File: src/rtl/led_pattern_engine.sv
// led_pattern_engine: prescaled step tick driving COUNT / CHASE / BREATHE / OFF patterns
// onto six active-low LEDs. BREATHE is compiled in only when LED_BREATHE_EN is defined.
module led_pattern_engine #(
    parameter int STEP_DIV = 2700000,
    parameter int PWM_BITS = 8
) (
    input  logic       clk,
    input  logic       rst_n,
    input  logic [1:0] mode,
    output logic [5:0] led,
    output logic       step_tick
);

    localparam int               DIV_W    = $clog2(STEP_DIV);
    localparam logic [DIV_W-1:0] DIV_LAST = DIV_W'(STEP_DIV - 1);

    localparam logic [1:0] MODE_COUNT   = 2'd0;
    localparam logic [1:0] MODE_CHASE   = 2'd1;
    localparam logic [1:0] MODE_BREATHE = 2'd2;
    localparam logic [1:0] MODE_OFF     = 2'd3;

    localparam logic DIR_UP   = 1'b0;
    localparam logic DIR_DOWN = 1'b1;

    logic [DIV_W-1:0] div_cnt_q, div_cnt_d;
    logic [1:0]       mode_q, mode_d;
    logic [5:0]       pat_q, pat_d;
    logic [2:0]       pos_q, pos_d;
    logic             dir_q, dir_d;
    logic [5:0]       led_q, led_d;
    logic             step_tick_q, step_tick_d;

    logic             tick;
    logic             mode_chg;
    logic [2:0]       pos_step;
    logic [5:0]       lit;

`ifdef LED_BREATHE_EN
    localparam logic [PWM_BITS-1:0] DUTY_MAX = '1;

    logic [PWM_BITS-1:0] pwm_cnt_q, pwm_cnt_d;
    logic [PWM_BITS-1:0] duty_q, duty_d;
    logic [PWM_BITS-1:0] duty_step;
    logic                ramp_q, ramp_d;
`endif

    always_comb begin
        tick        = (div_cnt_q == DIV_LAST);
        div_cnt_d   = tick ? '0 : div_cnt_q + DIV_W'(1);
        step_tick_d = tick;

        // A mode change reloads the pattern; a tick landing on the same edge is dropped.
        mode_chg = (mode != mode_q);
        mode_d   = mode;

        pat_d    = pat_q;
        pos_d    = pos_q;
        dir_d    = dir_q;
        pos_step = (dir_q == DIR_UP) ? pos_q + 3'd1 : pos_q - 3'd1;

        if (mode_chg) begin
            pat_d = '0;
            pos_d = '0;
            dir_d = DIR_UP;
        end else if (tick) begin
            if (mode_q == MODE_COUNT) begin
                pat_d = pat_q + 6'd1;
            end
            if (mode_q == MODE_CHASE) begin
                pos_d = pos_step;
                if (pos_step == 3'd5) begin
                    dir_d = DIR_DOWN;
                end else if (pos_step == 3'd0) begin
                    dir_d = DIR_UP;
                end
            end
        end

`ifdef LED_BREATHE_EN
        pwm_cnt_d = (mode_chg || (mode_q != MODE_BREATHE)) ? '0 : pwm_cnt_q + PWM_BITS'(1);
        duty_d    = duty_q;
        ramp_d    = ramp_q;
        duty_step = (ramp_q == DIR_UP) ? duty_q + PWM_BITS'(1) : duty_q - PWM_BITS'(1);
        if (mode_chg) begin
            duty_d = '0;
            ramp_d = DIR_UP;
        end else if (tick && (mode_q == MODE_BREATHE)) begin
            duty_d = duty_step;
            if (duty_step == DUTY_MAX) begin
                ramp_d = DIR_DOWN;
            end else if (duty_step == '0) begin
                ramp_d = DIR_UP;
            end
        end
`endif

        // Built from next-state values so led shows a new step alongside its step_tick.
        lit = '0;
        case (mode_q)
            MODE_COUNT:   lit = pat_d;
            MODE_CHASE:   lit = 6'b000001 << pos_d;
`ifdef LED_BREATHE_EN
            MODE_BREATHE: lit = (pwm_cnt_d < duty_d) ? 6'h3f : 6'h00;
`else
            MODE_BREATHE: lit = '0;
`endif
            MODE_OFF:     lit = '0;
        endcase
        led_d = ~lit;
    end

    always_ff @(posedge clk or negedge rst_n) begin
        if (!rst_n) begin
            div_cnt_q   <= '0;
            mode_q      <= MODE_COUNT;
            pat_q       <= '0;
            pos_q       <= '0;
            dir_q       <= DIR_UP;
            led_q       <= 6'h3f;
            step_tick_q <= 1'b0;
        end else begin
            div_cnt_q   <= div_cnt_d;
            mode_q      <= mode_d;
            pat_q       <= pat_d;
            pos_q       <= pos_d;
            dir_q       <= dir_d;
            led_q       <= led_d;
            step_tick_q <= step_tick_d;
        end
    end

`ifdef LED_BREATHE_EN
    always_ff @(posedge clk or negedge rst_n) begin
        if (!rst_n) begin
            pwm_cnt_q <= '0;
            duty_q    <= '0;
            ramp_q    <= DIR_UP;
        end else begin
            pwm_cnt_q <= pwm_cnt_d;
            duty_q    <= duty_d;
            ramp_q    <= ramp_d;
        end
    end
`endif

    assign led       = led_q;
    assign step_tick = step_tick_q;

endmodule

File: config.mk
export PLATFORM = ihp-sg13g2
export DESIGN_NAME = led_pattern_engine
export DESIGN_NICKNAME = d
export VERILOG_FILES = /design/src/rtl/led_pattern_engine.sv
export SDC_FILE = /design/constraint.sdc
export NUM_CORES = 1
export LEC_CHECK = 0
export BUFFER_PORTS_ARGS = -buffer_cell sg13g2_buf_2
export CAP_MARGIN = 20
export CELL_PAD_IN_SITES_DETAIL_PLACEMENT = 0
export CELL_PAD_IN_SITES_GLOBAL_PLACEMENT = 1
export CORE_ASPECT_RATIO = 1.2
export CORE_MARGIN = 20
export CORE_UTILIZATION = 44
export DETAILED_ROUTE_END_ITERATION = 7
export GPL_ROUTABILITY_DRIVEN = 0
export PLACE_DENSITY = 0.78
export SKIP_CTS_REPAIR_TIMING = 1
export SLEW_MARGIN = 5
export SYNTH_ARGS = -nofsm -noshare
export SYNTH_HDL_FRONTEND = slang
export SYNTH_SLANG_ARGS = --single-unit
File: constraint.sdc
create_clock -name clk -period 1.3 [get_ports clk]
set_input_delay 0.065 -clock clk [delete_from_list [all_inputs] [get_ports clk]]
set_output_delay 0.065 -clock clk [all_outputs]
set_load 0.01 [all_outputs]
### Word-level counts from Yosys, hierarchy flattened

Index checks and enable logic that the tools add are counted.

| cells by class | value |
|---|---|
| reduce and logical (&&, ||, !) cells | 7 |
| equal/unequal tests | 6 |
| shift-type cells | 1 |
| bitwise gates (word level) | 1 |
| $add $sub $neg | 4 |
| muxes and demuxes | 14 |

Operators by type and width:

| operator | number |
|---|---|
| adder 22 x 1 -> 22 bit, second input constant | 1 |
| equality test 22 bit, second input constant | 1 |
| 2-to-1 mux 22 bit | 1 |
| 2-to-1 mux 6 bit | 3 |
| case mux 6 bit (3 select lines) | 1 |
| 2-to-1 mux 3 bit | 4 |
| adder 6 x 1 -> 6 bit, second input constant | 1 |
| inverter 6 bit | 1 |
| left shift 1 x 3 -> 6 bit, first input constant | 1 |
| 2-to-1 mux 1 bit | 5 |
| equality test 2 bit, second input constant | 2 |
| nonzero test 2 bit | 2 |
| adder 3 x 1 -> 3 bit, second input constant | 1 |
| equality test 3 bit, second input constant | 1 |
| zero test 3 bit | 1 |
| AND reduction 3 bit | 1 |
| nonzero test 3 bit | 1 |
| subtractor 3 x 1 -> 3 bit, second input constant | 1 |
| equality test 2 x 1 -> 1 bit, second input constant | 1 |
| zero test 2 bit | 1 |
| != test 2 bit | 1 |
| OR reduction 2 bit | 1 |

| word-level totals | value |
|---|---|
| register bits | 41 |
| word-level logic and storage cells | 40 |
| output and inout bits | 7 |
| input bits | 4 |

### Longest topological paths before layout

Gate-level depths: netlist of run 1.

| logic depth | value |
|---|---|
| depth after elaboration | 8 |
| mapped depth | 9 |
| depth with buffers taken out | 7 |

### Least setup slack after synthesis of run 1

Ideal clock, no wire load.

| path | value |
|---|---|
| path kind | reg2reg |
| start | register div_cnt_q[1] |
| end | register led_q[0], in the netlist led[0] |
| path buffers | 2 |
| setup slack | -98 ps |
| stages on the path, launching flop included | 10 |
| data arrival time | 1271 ps |
| clock period less this slack | 1398 ps |
| path through | dfrbpq_1 and4_1 buf_8 nand2_2 or3_1 buf_2 inv_2 mux2_1 a221oi_1 o21ai_1 |

| between the ends | value |
|---|---|
| cells in the longest elaborated chain, start to end | 6 |
| elaborated cells between the ends (all ways) | 8 |
| classes of those cells | eq/ne: 1; shift: 1; mux: 5; bitwise: 1 |

RTL lines:

| what | line | source |
|---|---|---|
| from (decl) | 25 | `logic [DIV_W-1:0] div_cnt_q, div_cnt_d;` |
| from (signal assigned) | 122 | `div_cnt_q <= div_cnt_d;` |
| equality test 22 bit * | 48 | `tick = (div_cnt_q == DIV_LAST);` |
| via step_tick_d | 31 | `logic step_tick_q, step_tick_d;` |
| 2-to-1 mux 3 bit | 65 | `end else if (tick) begin` |
| 2-to-1 mux 3 bit | 61 | `if (mode_chg) begin` |
| left shift 1 x 3 -> 6 bit | 101 | `MODE_CHASE: lit = 6'b000001 << pos_d;` |
| case mux 6 bit (3 select lines) * | 99 | `case (mode_q)` |
| inverter 6 bit * | 109 | `led_d = ~lit;` |
| to (signal assigned) | 127 | `led_q <= led_d;` |
| to (decl) | 30 | `logic [5:0] led_q, led_d;` |

The timed path passes the listed nets; every way through them passes the cells marked *.
A chain may end at the register's enable or synchronous reset.

### Worst setup path after layout of run 1

| path | value |
|---|---|
| start | register div_cnt_q[20] |
| end | register led_q[0], in the netlist led[0] |

Same word-level chain as after synthesis.

==> summary.md, run 1 <==
The number of vias in the routed layout was 1833. The flow ran to the end, but the final reports show violations. The tools report the summed negative setup slack over all endpoints as -0.195 ns. Clock tree synthesis found a total of 41 sinks. In the finished design, the share of the clock period the worst path needs comes to 105%.

The standby leakage power came out at 250 nW. The antenna violation net count after detailed routing was 0; the number of synthesis warnings was 1. The DRC violation total after the first TritonRoute iteration came out at 150. In this run the worst hold path is classified as primary input to asynchronous set/reset pin.

Setup violations remaining at the end of the flow were counted as 6. The initial antenna violation count is 0, and the number of maximum-capacitance violations is 0. For this run, the top clock speed supported by timing is 0.734 GHz. For the maximum root-to-sink buffer count, the log shows 2. The run gives -0.0625 ns as the worst setup margin. Between clock sinks in the finished design, the worst skew comes to 0.00563 ns.

The post-synth design cell area came out at 0.00395 mm^2. For this configuration, the core starts out at a cell density of 46.8%. CTS placed an instance of sg13g2_buf_4 at the clock tree root.

Leaving out fill and tap cells, the most frequent cells in the layout are sg13g2_dfrbpq_1, sg13g2_buf_1, sg13g2_inv_1. Synthesis produced 236 cells. The floorplan step set the die width to 127 um. For this run, the number of standard cells in the final layout without fillers is 310.

The synthesis-to-layout area growth came out at 19.0%. The number of clock buffers added by TritonCTS is 9. The die covers 0.0182 mm^2.

The required time at the endpoint of the critical path is 1.40 ns. The routed design could run at a clock period as short as 1.36 ns. Across every metal layer, demand over resource in global routing totals 5.27%.

TritonCTS built the clock tree. The total overflow left after global routing is 0. Once placement finished, the instance area stood at 0.00438 mm^2.

The number of cells in the design after placement was 290. For the total count of max-transition violations in the final report, the log shows 0. The clock reaches the later pin of the worst-skew pair after 0.23 ns. For the relative slew slack, the log shows 90.7%.

Power after layout: 2.31 mW. The clock transition at the registers of the reported paths was 0.05 ns; the die extent in y was 144 um. Setup repair after global routing could not meet its margin everywhere. The tools report the nature of the critical path endpoint as a register. The worst path arrival time was 1.46 ns; the worst setup slack before clock tree synthesis was -0.0813 ns. The critical path in this run is classified as register to register. Input and output buffers added on the ports amount to 10. Via-per-instance ratio: 5.91. For this run, design rule violations remaining after detail routing come to 0. The average detailed-routed wire length per instance came out at 21.2 um. The routed design has 6580 um of wire. The final hold violation count is 0, and the mean cell area of the mapped netlist is 16.8 um^2. Detailed placement finished with a half-perimeter wire length of 5020 um. The most common cell after layout, fill and taps aside was sg13g2_dfrbpq_1. The finished cells cover 0.00470 mm^2. The checks that failed: setup timing. Entering global routing, the biggest net connects 9 pins. The tools report the worst vdd rail ir drop as 4.30 mV. The wire length of the first global-routing pass came out at 10500 um. The element type at the critical path start was a register.

Counting distinct cell types in the post-synthesis netlist gives 29. The length of the first detailed-routing pass in iterations is 4, and the cell row count is 26. The number of levels in the clock H-tree was 3.

Synthesis produced a netlist with a net count of 240. Maximum fanout along the worst path: 3. During I/O placement, the number of pins put on the boundary was 11.

For the max-fanout violation count, the log shows 0. The repair_antennas step left the layout with diodes totalling 0. The slew of the pin with the lowest slew margin was 0.233 ns; the fraction of final layout cells with drive strength greater than 1 was 17.1%. For this floorplan the total number of well-tap instances is 0. Via count of the first global-routing pass: 1847. For this run, the post-layout net count is 309.

Sequential cells were found to cover 50.8% of the synthesized design area. Count of state elements after synthesis: 41. For this design the ratio of total power to cell area is 492 mW/mm^2. In this run the standard cell core region covers 0.00844 mm^2.
## power breakdown
group | switching, mW | internal, mW
Sequential | 0.00239 | 1.69
Combinational | 0.0361 | 0.0178
Clock | 0.294 | 0.270
Total | 0.333 | 1.98
## worst max-delay path, cell delays in order (launching register included)
cell and delay [ns]:
sg13g2_dfrbpq_1 0.19, sg13g2_buf_2 0.09, sg13g2_nor4_2 0.17, sg13g2_nand2_2 0.07
sg13g2_or3_1 0.20, sg13g2_inv_8 0.04, sg13g2_mux2_1 0.15, sg13g2_a221oi_1 0.19
sg13g2_o21ai_1 0.12
## through the flow
step,hold slack (ns),util (%)
2_1_floorplan,0.0972,-
3_3_place_gp,0.169,51.9
3_5_place_dp,0.170,51.9
4_1_cts,-0.0841,53.9
5_1_grt,0.0550,55.7
6_report,0.0684,55.7
## cells by family after synthesis
family	synth area share (%)
AND/OR/NAND/NOR	24.5
AO/OA/AOI/OAI	7.89
flip-flops	50.8
buffers and inverters	5.60
XOR/XNOR	10.3
multiplexers	0.918
## state kept, by name, summed over array words and instances, names as in the netlist
signal / count
dir_q: 1
mode_q: 2
step_tick: 1
pat_q: 6
led: 6
pos_q: 3
div_cnt_q: 22
## worst paths after layout
path / cells past startpoint / slack [ns] / end / from
min in group clk: 1 / 0.30 / div_cnt_q[6] / div_cnt_q[6]
max in group asynchronous: 3 / 0.86 / led[4] / rst_n
min reg2reg: 1 / 0.30 / div_cnt_q[6] / div_cnt_q[6]
min: 1 / 0.07 / pat_q[1] / rst_n
max reg2reg: 8 / -0.06 / led[0] / div_cnt_q[20]
max: 8 / -0.06 / led[0] / div_cnt_q[20]
## cell type report
class	count	area [um^2]
clock buffers	9	131
clock inverters	7	38.1
fillers	484	3740
inverters	22	132
multi-input cells	164	1810
flip-flops and latches	41	2010
repair buffers	67	579
## synthesized netlist by cell type (all sizes together)
master  count  area share [%]
dfrbpq     41              51
nor2       27             5.0
inv        22             3.1
xnor2      20             7.3
nand2      17             3.2
o21ai      16             3.7
nor4       14             4.4
nand3      10             2.3
buf         9             2.5
xor2        8             2.9
a21oi       7             1.6
nand4       7             1.9
nor3        6             1.6
a21o        5             1.6
and2        4            0.92
and3        4             1.3
and4        4             1.5
nand2b      4            0.92
nor2b       4            0.92
a221oi      2            0.73
mux2        2            0.92
or3         2            0.64
a22oi       1            0.27
## metal layers
layer	track usage, %	wire length (um)
Metal2	14.3	3520
Metal3	7.69	2820
Metal4	0	238
Metal5	0	0
Note: power is estimated with default switching activity, not from simulation.
==> inputs of run 2 (changes only) <==
Settings changed: CELL_PAD_IN_SITES_DETAIL_PLACEMENT 0 to unset, CELL_PAD_IN_SITES_GLOBAL_PLACEMENT 1 to unset, CORE_UTILIZATION 44 to 54, SLEW_MARGIN 5 to 20.
==> run 2 against run 1 <==
The run still ends with setup timing unresolved. Worst hold slack got worse by 0.0035 ns. Clock skew is 0.0024 ns lower. Non-clock buffer count down 2. Sequential power is essentially flat. Flip-flop and latch count unchanged. Sequential share of layout area increased by 0.59 points. Cell area is 1.3% lower. First-iteration DRC count fell by 41%. Critical path depth stayed put. Final cell count down 0.65%. Routed wire length decreased by 7.8%. Register-to-register slack gained 0.05 ns. Largest cell class unchanged.
==> summary.md, run 2 (synthesized netlist as in run 1, its figures left out) <==
The via-per-instance ratio was 6.00 (was 5.91). The tools report the total number of nets in the final design as 307 (was 309). Die extent in y: 134 um (was 144 um). The power per cell area came out at 496 mW/mm^2 (was 492 mW/mm^2). Element type at the critical path start: a register (unchanged). The logs give 0.23 ns (about the same) for the clock latency on the worst-skew pair and 0.00319 ns (was 0.00563 ns) for the setup skew after layout.

The length of the first detailed-routing pass in iterations came out at 4 (unchanged). The run gives 3.47 mV (was 4.30 mV) as the worst vdd rail ir drop. The flow ran to the end, but the final reports show violations.

TritonCTS built the clock tree. The logs give 0 (unchanged) for the total inserted antenna cells and 5.61% (was 5.27%) for the total global-route track usage. The post-route minimum period is 1.31 ns (was 1.36 ns). The run gives 1820 (was 1847) as the via count of the first global-routing pass. Worst hold slack: 0.0649 ns (was 0.0684 ns). Average detailed-routed wire length per instance: 19.7 um (was 21.2 um).

Violations in the final reports: setup timing (unchanged). Count of buffer and inverter cells on the critical path: 2 (unchanged). The startpoint of the lowest-slack register-to-register path is div_cnt_q[12] (was div_cnt_q[20]).

The slew of the pin with the lowest slew margin was 0.222 ns (was 0.233 ns); the cell area reported after detailed placement was 0.00433 mm^2 (was 0.00438 mm^2). The number of setup violations in the final report is 2 (was 6). For the total length of routed wires, the log shows 6070 um (was 6580 um). Fill cell total of the finished layout: 349 (was 484).

The tools report the total clock sinks as 41 (unchanged). Commonest cells after routing, fill and taps aside: sg13g2_buf_1, sg13g2_dfrbpq_1, sg13g2_inv_1 (was sg13g2_dfrbpq_1, sg13g2_buf_1, sg13g2_inv_1). Maximum number of pins on one net before global-route repair: 9 (unchanged).

The logs give 56.0% (was 46.8%) for the effective utilization at floorplan and 1.41 ns (was 1.46 ns) for the worst path arrival time. Setup repair after global routing could not meet its margin everywhere. The maximum root-to-sink buffer count came out at 2 (unchanged).

The overall overflow remaining after global route came out at 0 (unchanged). The overall die width works out to 118 um (was 127 um). Cell-by-cell trace of the critical path: and4_1 > nand4_1 > buf_4 > buf_1 > nor4_1 > xor2_1 > nand2_1 > o21ai_1 (was buf_2 > nor4_2 > nand2_2 > or3_1 > inv_8 > mux2_1 > a221oi_1 > o21ai_1).

The final hold violation count came out at 0 (unchanged). For the well-tap cell count, the log shows 0 (unchanged). The critical path class is register to register (unchanged). The power after layout was 2.30 mW (was 2.31 mW). The number of vias in the routed layout was 1847 (was 1833). The tools report the area of combinational cells with multiple inputs as 0.00178 mm^2 (was 0.00181 mm^2). The wire length of the first global-routing pass came out at 9940 um (was 10500 um).

Register name with the most flops: div_cnt_q (unchanged). For the worst setup slack before clock tree synthesis, the log shows -0.0492 ns (was -0.0813 ns). The number of cells on the worst reg-to-reg path came out at 8 (unchanged).

The standby leakage power was 173 nW (was 250 nW). Classification of the worst-slack hold path: primary input to asynchronous set/reset pin (unchanged). The tools report the placeable core region as 0.00705 mm^2 (was 0.00844 mm^2). The nature of the critical path endpoint is a register (unchanged). The clock transition at the registers of the reported paths is 0.04 ns (was 0.05 ns). The summed negative setup slack over all endpoints is -0.0199 ns (was -0.195 ns), and the cell row count is 24 (was 26). The required time at the endpoint of the critical path was 1.40 ns (about the same). The final core area utilization came out at 65.8% (was 55.7%). For the overall die area, the log shows 0.0158 mm^2 (was 0.0182 mm^2). The total count of max-transition violations in the final report is 0 (unchanged). The most common cell after layout, fill and taps aside is sg13g2_buf_1 (was sg13g2_dfrbpq_1). Cell chosen for the clock root: sg13g2_buf_4 (unchanged).

The period utilization came out at 101% (was 105%). The run gives 0 (unchanged) as the post-detailed-route DRC marker count. Critical path launch point: div_cnt_q[12] (was div_cnt_q[20]).

Register cell area after layout: 0.00201 mm^2 (about the same). The number of cells in the finished layout apart from fillers came out at 308 (was 310). Standard cell with the maximum stage delay on the critical path: sg13g2_dfrbpq_1 (was sg13g2_or3_1).

The highest attainable clock frequency was 0.762 GHz (was 0.734 GHz); the final instance area was 0.00464 mm^2 (was 0.00470 mm^2). The tools report the end of the worst register-to-register path as led[0] (unchanged). The biggest cell delay along the critical path came out at 0.19 ns (was 0.20 ns).

Half-perimeter wire length of the detailed placement result: 4630 um (was 5020 um). The number of flip-flops in the largest register was 22 (unchanged). The logs give 0 (unchanged) for the initial antenna violation count and -0.0129 ns (was -0.0625 ns) for the worst setup margin. The number of levels in the clock H-tree came out at 3 (unchanged). The synthesis-to-layout area growth was 17.5% (was 19.0%).

The I/O pin count is 11 (unchanged). Relative slew slack: 91.1% (was 90.7%). Max-fanout violation count: 0 (unchanged). The number of maximum-capacitance violations was 0 (unchanged); the number of cells in the design after placement was 285 (was 290).

The worst-case register-to-register setup slack is -0.01 ns (was -0.06 ns), and the antenna violation net count after detailed routing is 0 (unchanged). The number of clock buffers inserted by TritonCTS was 9 (unchanged); the maximum fanout along the worst path was 5 (was 3). The DRC violation total after the first TritonRoute iteration is 89 (was 150), and the fraction of final layout cells with drive strength greater than 1 is 14.6% (was 17.1%).

The kind of cell adding the most delay to the critical path is simple AND/OR/NAND/NOR gates (unchanged). The number of buffers added on ports works out to 10 (unchanged).
run 2: cell count changes in the layout (fill, tap and decap cells not counted), sizes merged:
cell and change:
buf -2
run 2: area by class of cell:
type,instances,share of cell area (%)
clock inverter,7,0.820
timing repair buffer,65,11.8
sequential,41,43.3
clock buffer,9,2.81
inverter,22,2.85
multi-input combinational,164,38.4
run 2: report_power, final:
part           internal (mW)  switching, mW
Combinational         0.0163         0.0360
Sequential              1.69        0.00208
Clock                  0.270          0.287
run 2: how the worst max path moves through the flow:
stage | depth (start not counted) | to | slack [ns]
5_1_grt | 8 | led[4] | -0.09
6_report | 8 | led[0] | -0.01
3_3_place_gp | 8 | led[3] | -0.007
4_1_cts | 8 | led[3] | -0.06
2_1_floorplan | 9 | led[0] | -0.03
3_5_place_dp | 8 | led[3] | -0.05
run 2: worst reg2reg max path, delay by kind of cell (launching register included):
kind	cells	stage delay, ns
buf+inv	2	0.23
compound gates	1	0.04
simple gates	4	0.57
xor+xnor	1	0.16
flops	1	0.19
run 2: routing by layer:
| layer | wire (um) | global-route usage, % | up-vias |
|---|---|---|---|
| Metal4 | 154 | 0 | 0 |
| Metal5 | 0 | 0 | - |
| Metal2 | 3360 | 14.8 | 827 |
| Metal3 | 2560 | 8.48 | 42 |
| Metal1 | - | - | 978 |
==> inputs of run 3 (changes only) <==
Settings changed: CORE_UTILIZATION 54 to 60, HOLD_SLACK_MARGIN set to 0.12, PLACE_DENSITY 0.78 to 0.82.
Clock period 1.3 ns to 1.4 ns, I/O delays scaled along.
==> run 3 against run 2 <==
Combinational power hardly changed. Fmax decreased by 4.1%. Sequential power shrank 7%. Die area is 6.9% lower. Critical path depth fell by 1. First-iteration DRC count grew 11%. Final cell count down 0.32%. The flow now finishes without violations. Worst setup slack better by 0.044 ns. Sequential share of layout area increased by 0.078 points. Utilization rose by 9.7 points.
==> summary.md, run 3 (synthesized netlist as in run 1, its figures left out) <==
The total inserted antenna cells is 0 (unchanged), and the number of levels in the clock H-tree is 3 (unchanged). The worst-case register-to-register setup slack came out at 0.03 ns (was -0.01 ns). Worst hold path endpoint: div_cnt_q[3].

For the setup skew after layout, the log shows 0.00525 ns (was 0.00319 ns). The cell row count came out at 22 (was 24). For the wire length of the first global-routing pass, the log shows 10300 um (was 9940 um). The total clock sinks is 41 (unchanged), and the average detailed-routed wire length per instance is 20.9 um (was 19.7 um). The end of the worst register-to-register path was led[3] (was led[0]).

TritonCTS built the clock tree. The well-tap cell count was 0 (unchanged); the clock latency on the worst-skew pair was 0.23 ns (about the same). Register name with the most flops: div_cnt_q (unchanged). The highest attainable clock frequency came out at 0.730 GHz (was 0.762 GHz). The critical path class is register to register (unchanged). Commonest cells after routing, fill and taps aside: sg13g2_buf_1, sg13g2_dfrbpq_1, sg13g2_inv_1 (unchanged). The overall die width was 114 um (was 118 um); the worst hold path cell count was 1. The final core area utilization was 75.6% (was 65.8%).

The fill cell total of the finished layout is 269 (was 349), and the number of vias in the routed layout is 1857 (was 1847). The nature of the critical path endpoint is a register (unchanged). The antenna violation net count after detailed routing was 0 (unchanged); the synthesis-to-layout area growth was 17.5% (unchanged). For the final hold violation count, the log shows 0 (unchanged). The overall overflow remaining after global route came out at 0 (unchanged). The post-route minimum period is 1.37 ns (was 1.31 ns), and the number of flip-flops in the largest register is 22 (unchanged). The cell chosen for the clock root was sg13g2_buf_4 (unchanged). The number of cells on the worst reg-to-reg path came out at 7 (was 8). The power per cell area is 462 mW/mm^2 (was 496 mW/mm^2). The period utilization came out at 97.8% (was 101%).

Cell area reported after detailed placement: 0.00424 mm^2 (was 0.00433 mm^2). Setup repair after global routing could not meet its margin everywhere. Cell-by-cell trace of the critical path: nor4_2 > nand4_1 > buf_2 > nor4_2 > a21o_1 > a21o_1 > o21ai_1 (was and4_1 > nand4_1 > buf_4 > buf_1 > nor4_1 > xor2_1 > nand2_1 > o21ai_1). The tools report the maximum number of pins on one net before global-route repair as 9 (unchanged). The tools report the I/O pin count as 11 (unchanged).

The maximum root-to-sink buffer count was 2 (unchanged). The run gives 1760 (was 1820) as the via count of the first global-routing pass. The number of buffers added on ports is 10 (unchanged). The startpoint of the lowest-slack register-to-register path was div_cnt_q[8] (was div_cnt_q[12]). The half-perimeter wire length of the detailed placement result was 4750 um (was 4630 um). The worst setup slack before clock tree synthesis was 0.0183 ns (was -0.0492 ns). The run gives 1.50 ns (was 1.40 ns) as the required time at the endpoint of the critical path. The logs give 307 (was 308) for the number of cells in the finished layout apart from fillers and 64.3% (was 56.0%) for the effective utilization at floorplan.

The element type at the critical path start is a register (unchanged). The run gives 4 (unchanged) as the length of the first detailed-routing pass in iterations. The power after layout was 2.14 mW (was 2.30 mW); the final instance area was 0.00464 mm^2 (unchanged). The maximum fanout along the worst path is 4 (was 5), and the total number of nets in the final design is 306 (was 307). Total global-route track usage: 6.42% (was 5.61%).

The number of cells in the design after placement is 278 (was 285), and the via-per-instance ratio is 6.05 (was 6.00). The max-fanout violation count came out at 0 (unchanged). The biggest cell delay along the critical path was 0.22 ns (was 0.19 ns).

In this run the most critical hold path is launched from div_cnt_q[3]. For the initial antenna violation count, the log shows 0 (unchanged). The classification of the worst-slack hold path is register to register (was primary input to asynchronous set/reset pin). The post-detailed-route DRC marker count was 0 (unchanged).

The relative slew slack was 90.5% (was 91.1%). The standby leakage power is 118 nW (was 173 nW), and the slew of the pin with the lowest slew margin is 0.238 ns (was 0.222 ns). The number of clock buffers inserted by TritonCTS was 9 (unchanged); the worst path arrival time was 1.47 ns (was 1.41 ns). The fraction of final layout cells with drive strength greater than 1 came out at 14.0% (was 14.6%). The run gives 0 (unchanged) as the number of maximum-capacitance violations. The clock transition at the registers of the reported paths works out to 0.04 ns (about the same).

Most common cell after layout, fill and taps aside: sg13g2_buf_1 (unchanged). The overall die area is 0.0147 mm^2 (was 0.0158 mm^2), and the die extent in y is 129 um (was 134 um). The tools report the placeable core region as 0.00615 mm^2 (was 0.00705 mm^2). The worst setup margin is 0.0307 ns (was -0.0129 ns). The number of setup violations in the final report came out at 0 (was 2). The tools report the total count of max-transition violations in the final report as 0 (unchanged). The standard cell with the maximum stage delay on the critical path is sg13g2_nor4_2 (was sg13g2_dfrbpq_1). The flow ran to the end, and the final reports show no timing, DRC or antenna violations. Worst vdd rail ir drop: 3.85 mV (was 3.47 mV). The total length of routed wires is 6430 um (was 6070 um), and the DRC violation total after the first TritonRoute iteration is 99 (was 89).
-- run 3: cell types whose count changed in the layout (fill, tap and decap cells not counted), sizes merged --
cell / delta
dlygate4sd3: +1
buf: -2
-- run 3: worst max-delay path, delay by kind of cell (launching register included) --
kind,cells,cell delay [ns]
simple gates,3,0.57
compound gates,3,0.33
flops,1,0.19
buf+inv,1,0.15
-- run 3: worst max path at each step --
stage	from	to	slack (ns)	depth (start not counted)
4_1_cts	div_cnt_q[16]	led[3]	-0.01	7
3_5_place_dp	div_cnt_q[16]	led[3]	0.02	7
5_1_grt	div_cnt_q[11]	led[3]	-0.04	7
2_1_floorplan	div_cnt_q[1]	led[0]	0.002	9
6_report	div_cnt_q[8]	led[3]	0.03	7
3_3_place_gp	div_cnt_q[9]	led[0]	0.07	9
-- run 3: stage by stage --
step           hold WS (ns)  TNS, ns
2_1_floorplan         0.102        0
3_3_place_gp          0.174        0
3_5_place_dp          0.174        0
4_1_cts             -0.0665  -0.0171
5_1_grt               0.296   -0.128
6_report              0.284        0
-- run 3: report_power, final --
part	internal, mW	switching [mW]
clock	0.251	0.268
sequential	1.57	0.00198
combinational	0.0179	0.0342
-- run 3: final cells by class --
| type | instances | area, um^2 | share of cell area [%] |
|---|---|---|---|
| multi-input combinational | 164 | 1800 | 38.7 |
| timing repair buffer | 64 | 543 | 11.7 |
| clock inverter | 7 | 38.1 | 0.820 |
| clock buffer | 9 | 131 | 2.81 |
| sequential | 41 | 2020 | 43.4 |
| inverter | 22 | 122 | 2.62 |
-- run 3: per-layer routing --
metal | vias up | share of wire (%) | GRT usage [%] | wire length, um
Metal1 | 973 | - | - | -
Metal2 | 802 | 54 | 16.9 | 3470
Metal3 | 82 | 41 | 9.66 | 2620
Metal4 | 0 | 5.2 | 0 | 336
Metal5 | - | 0 | 0 | 0
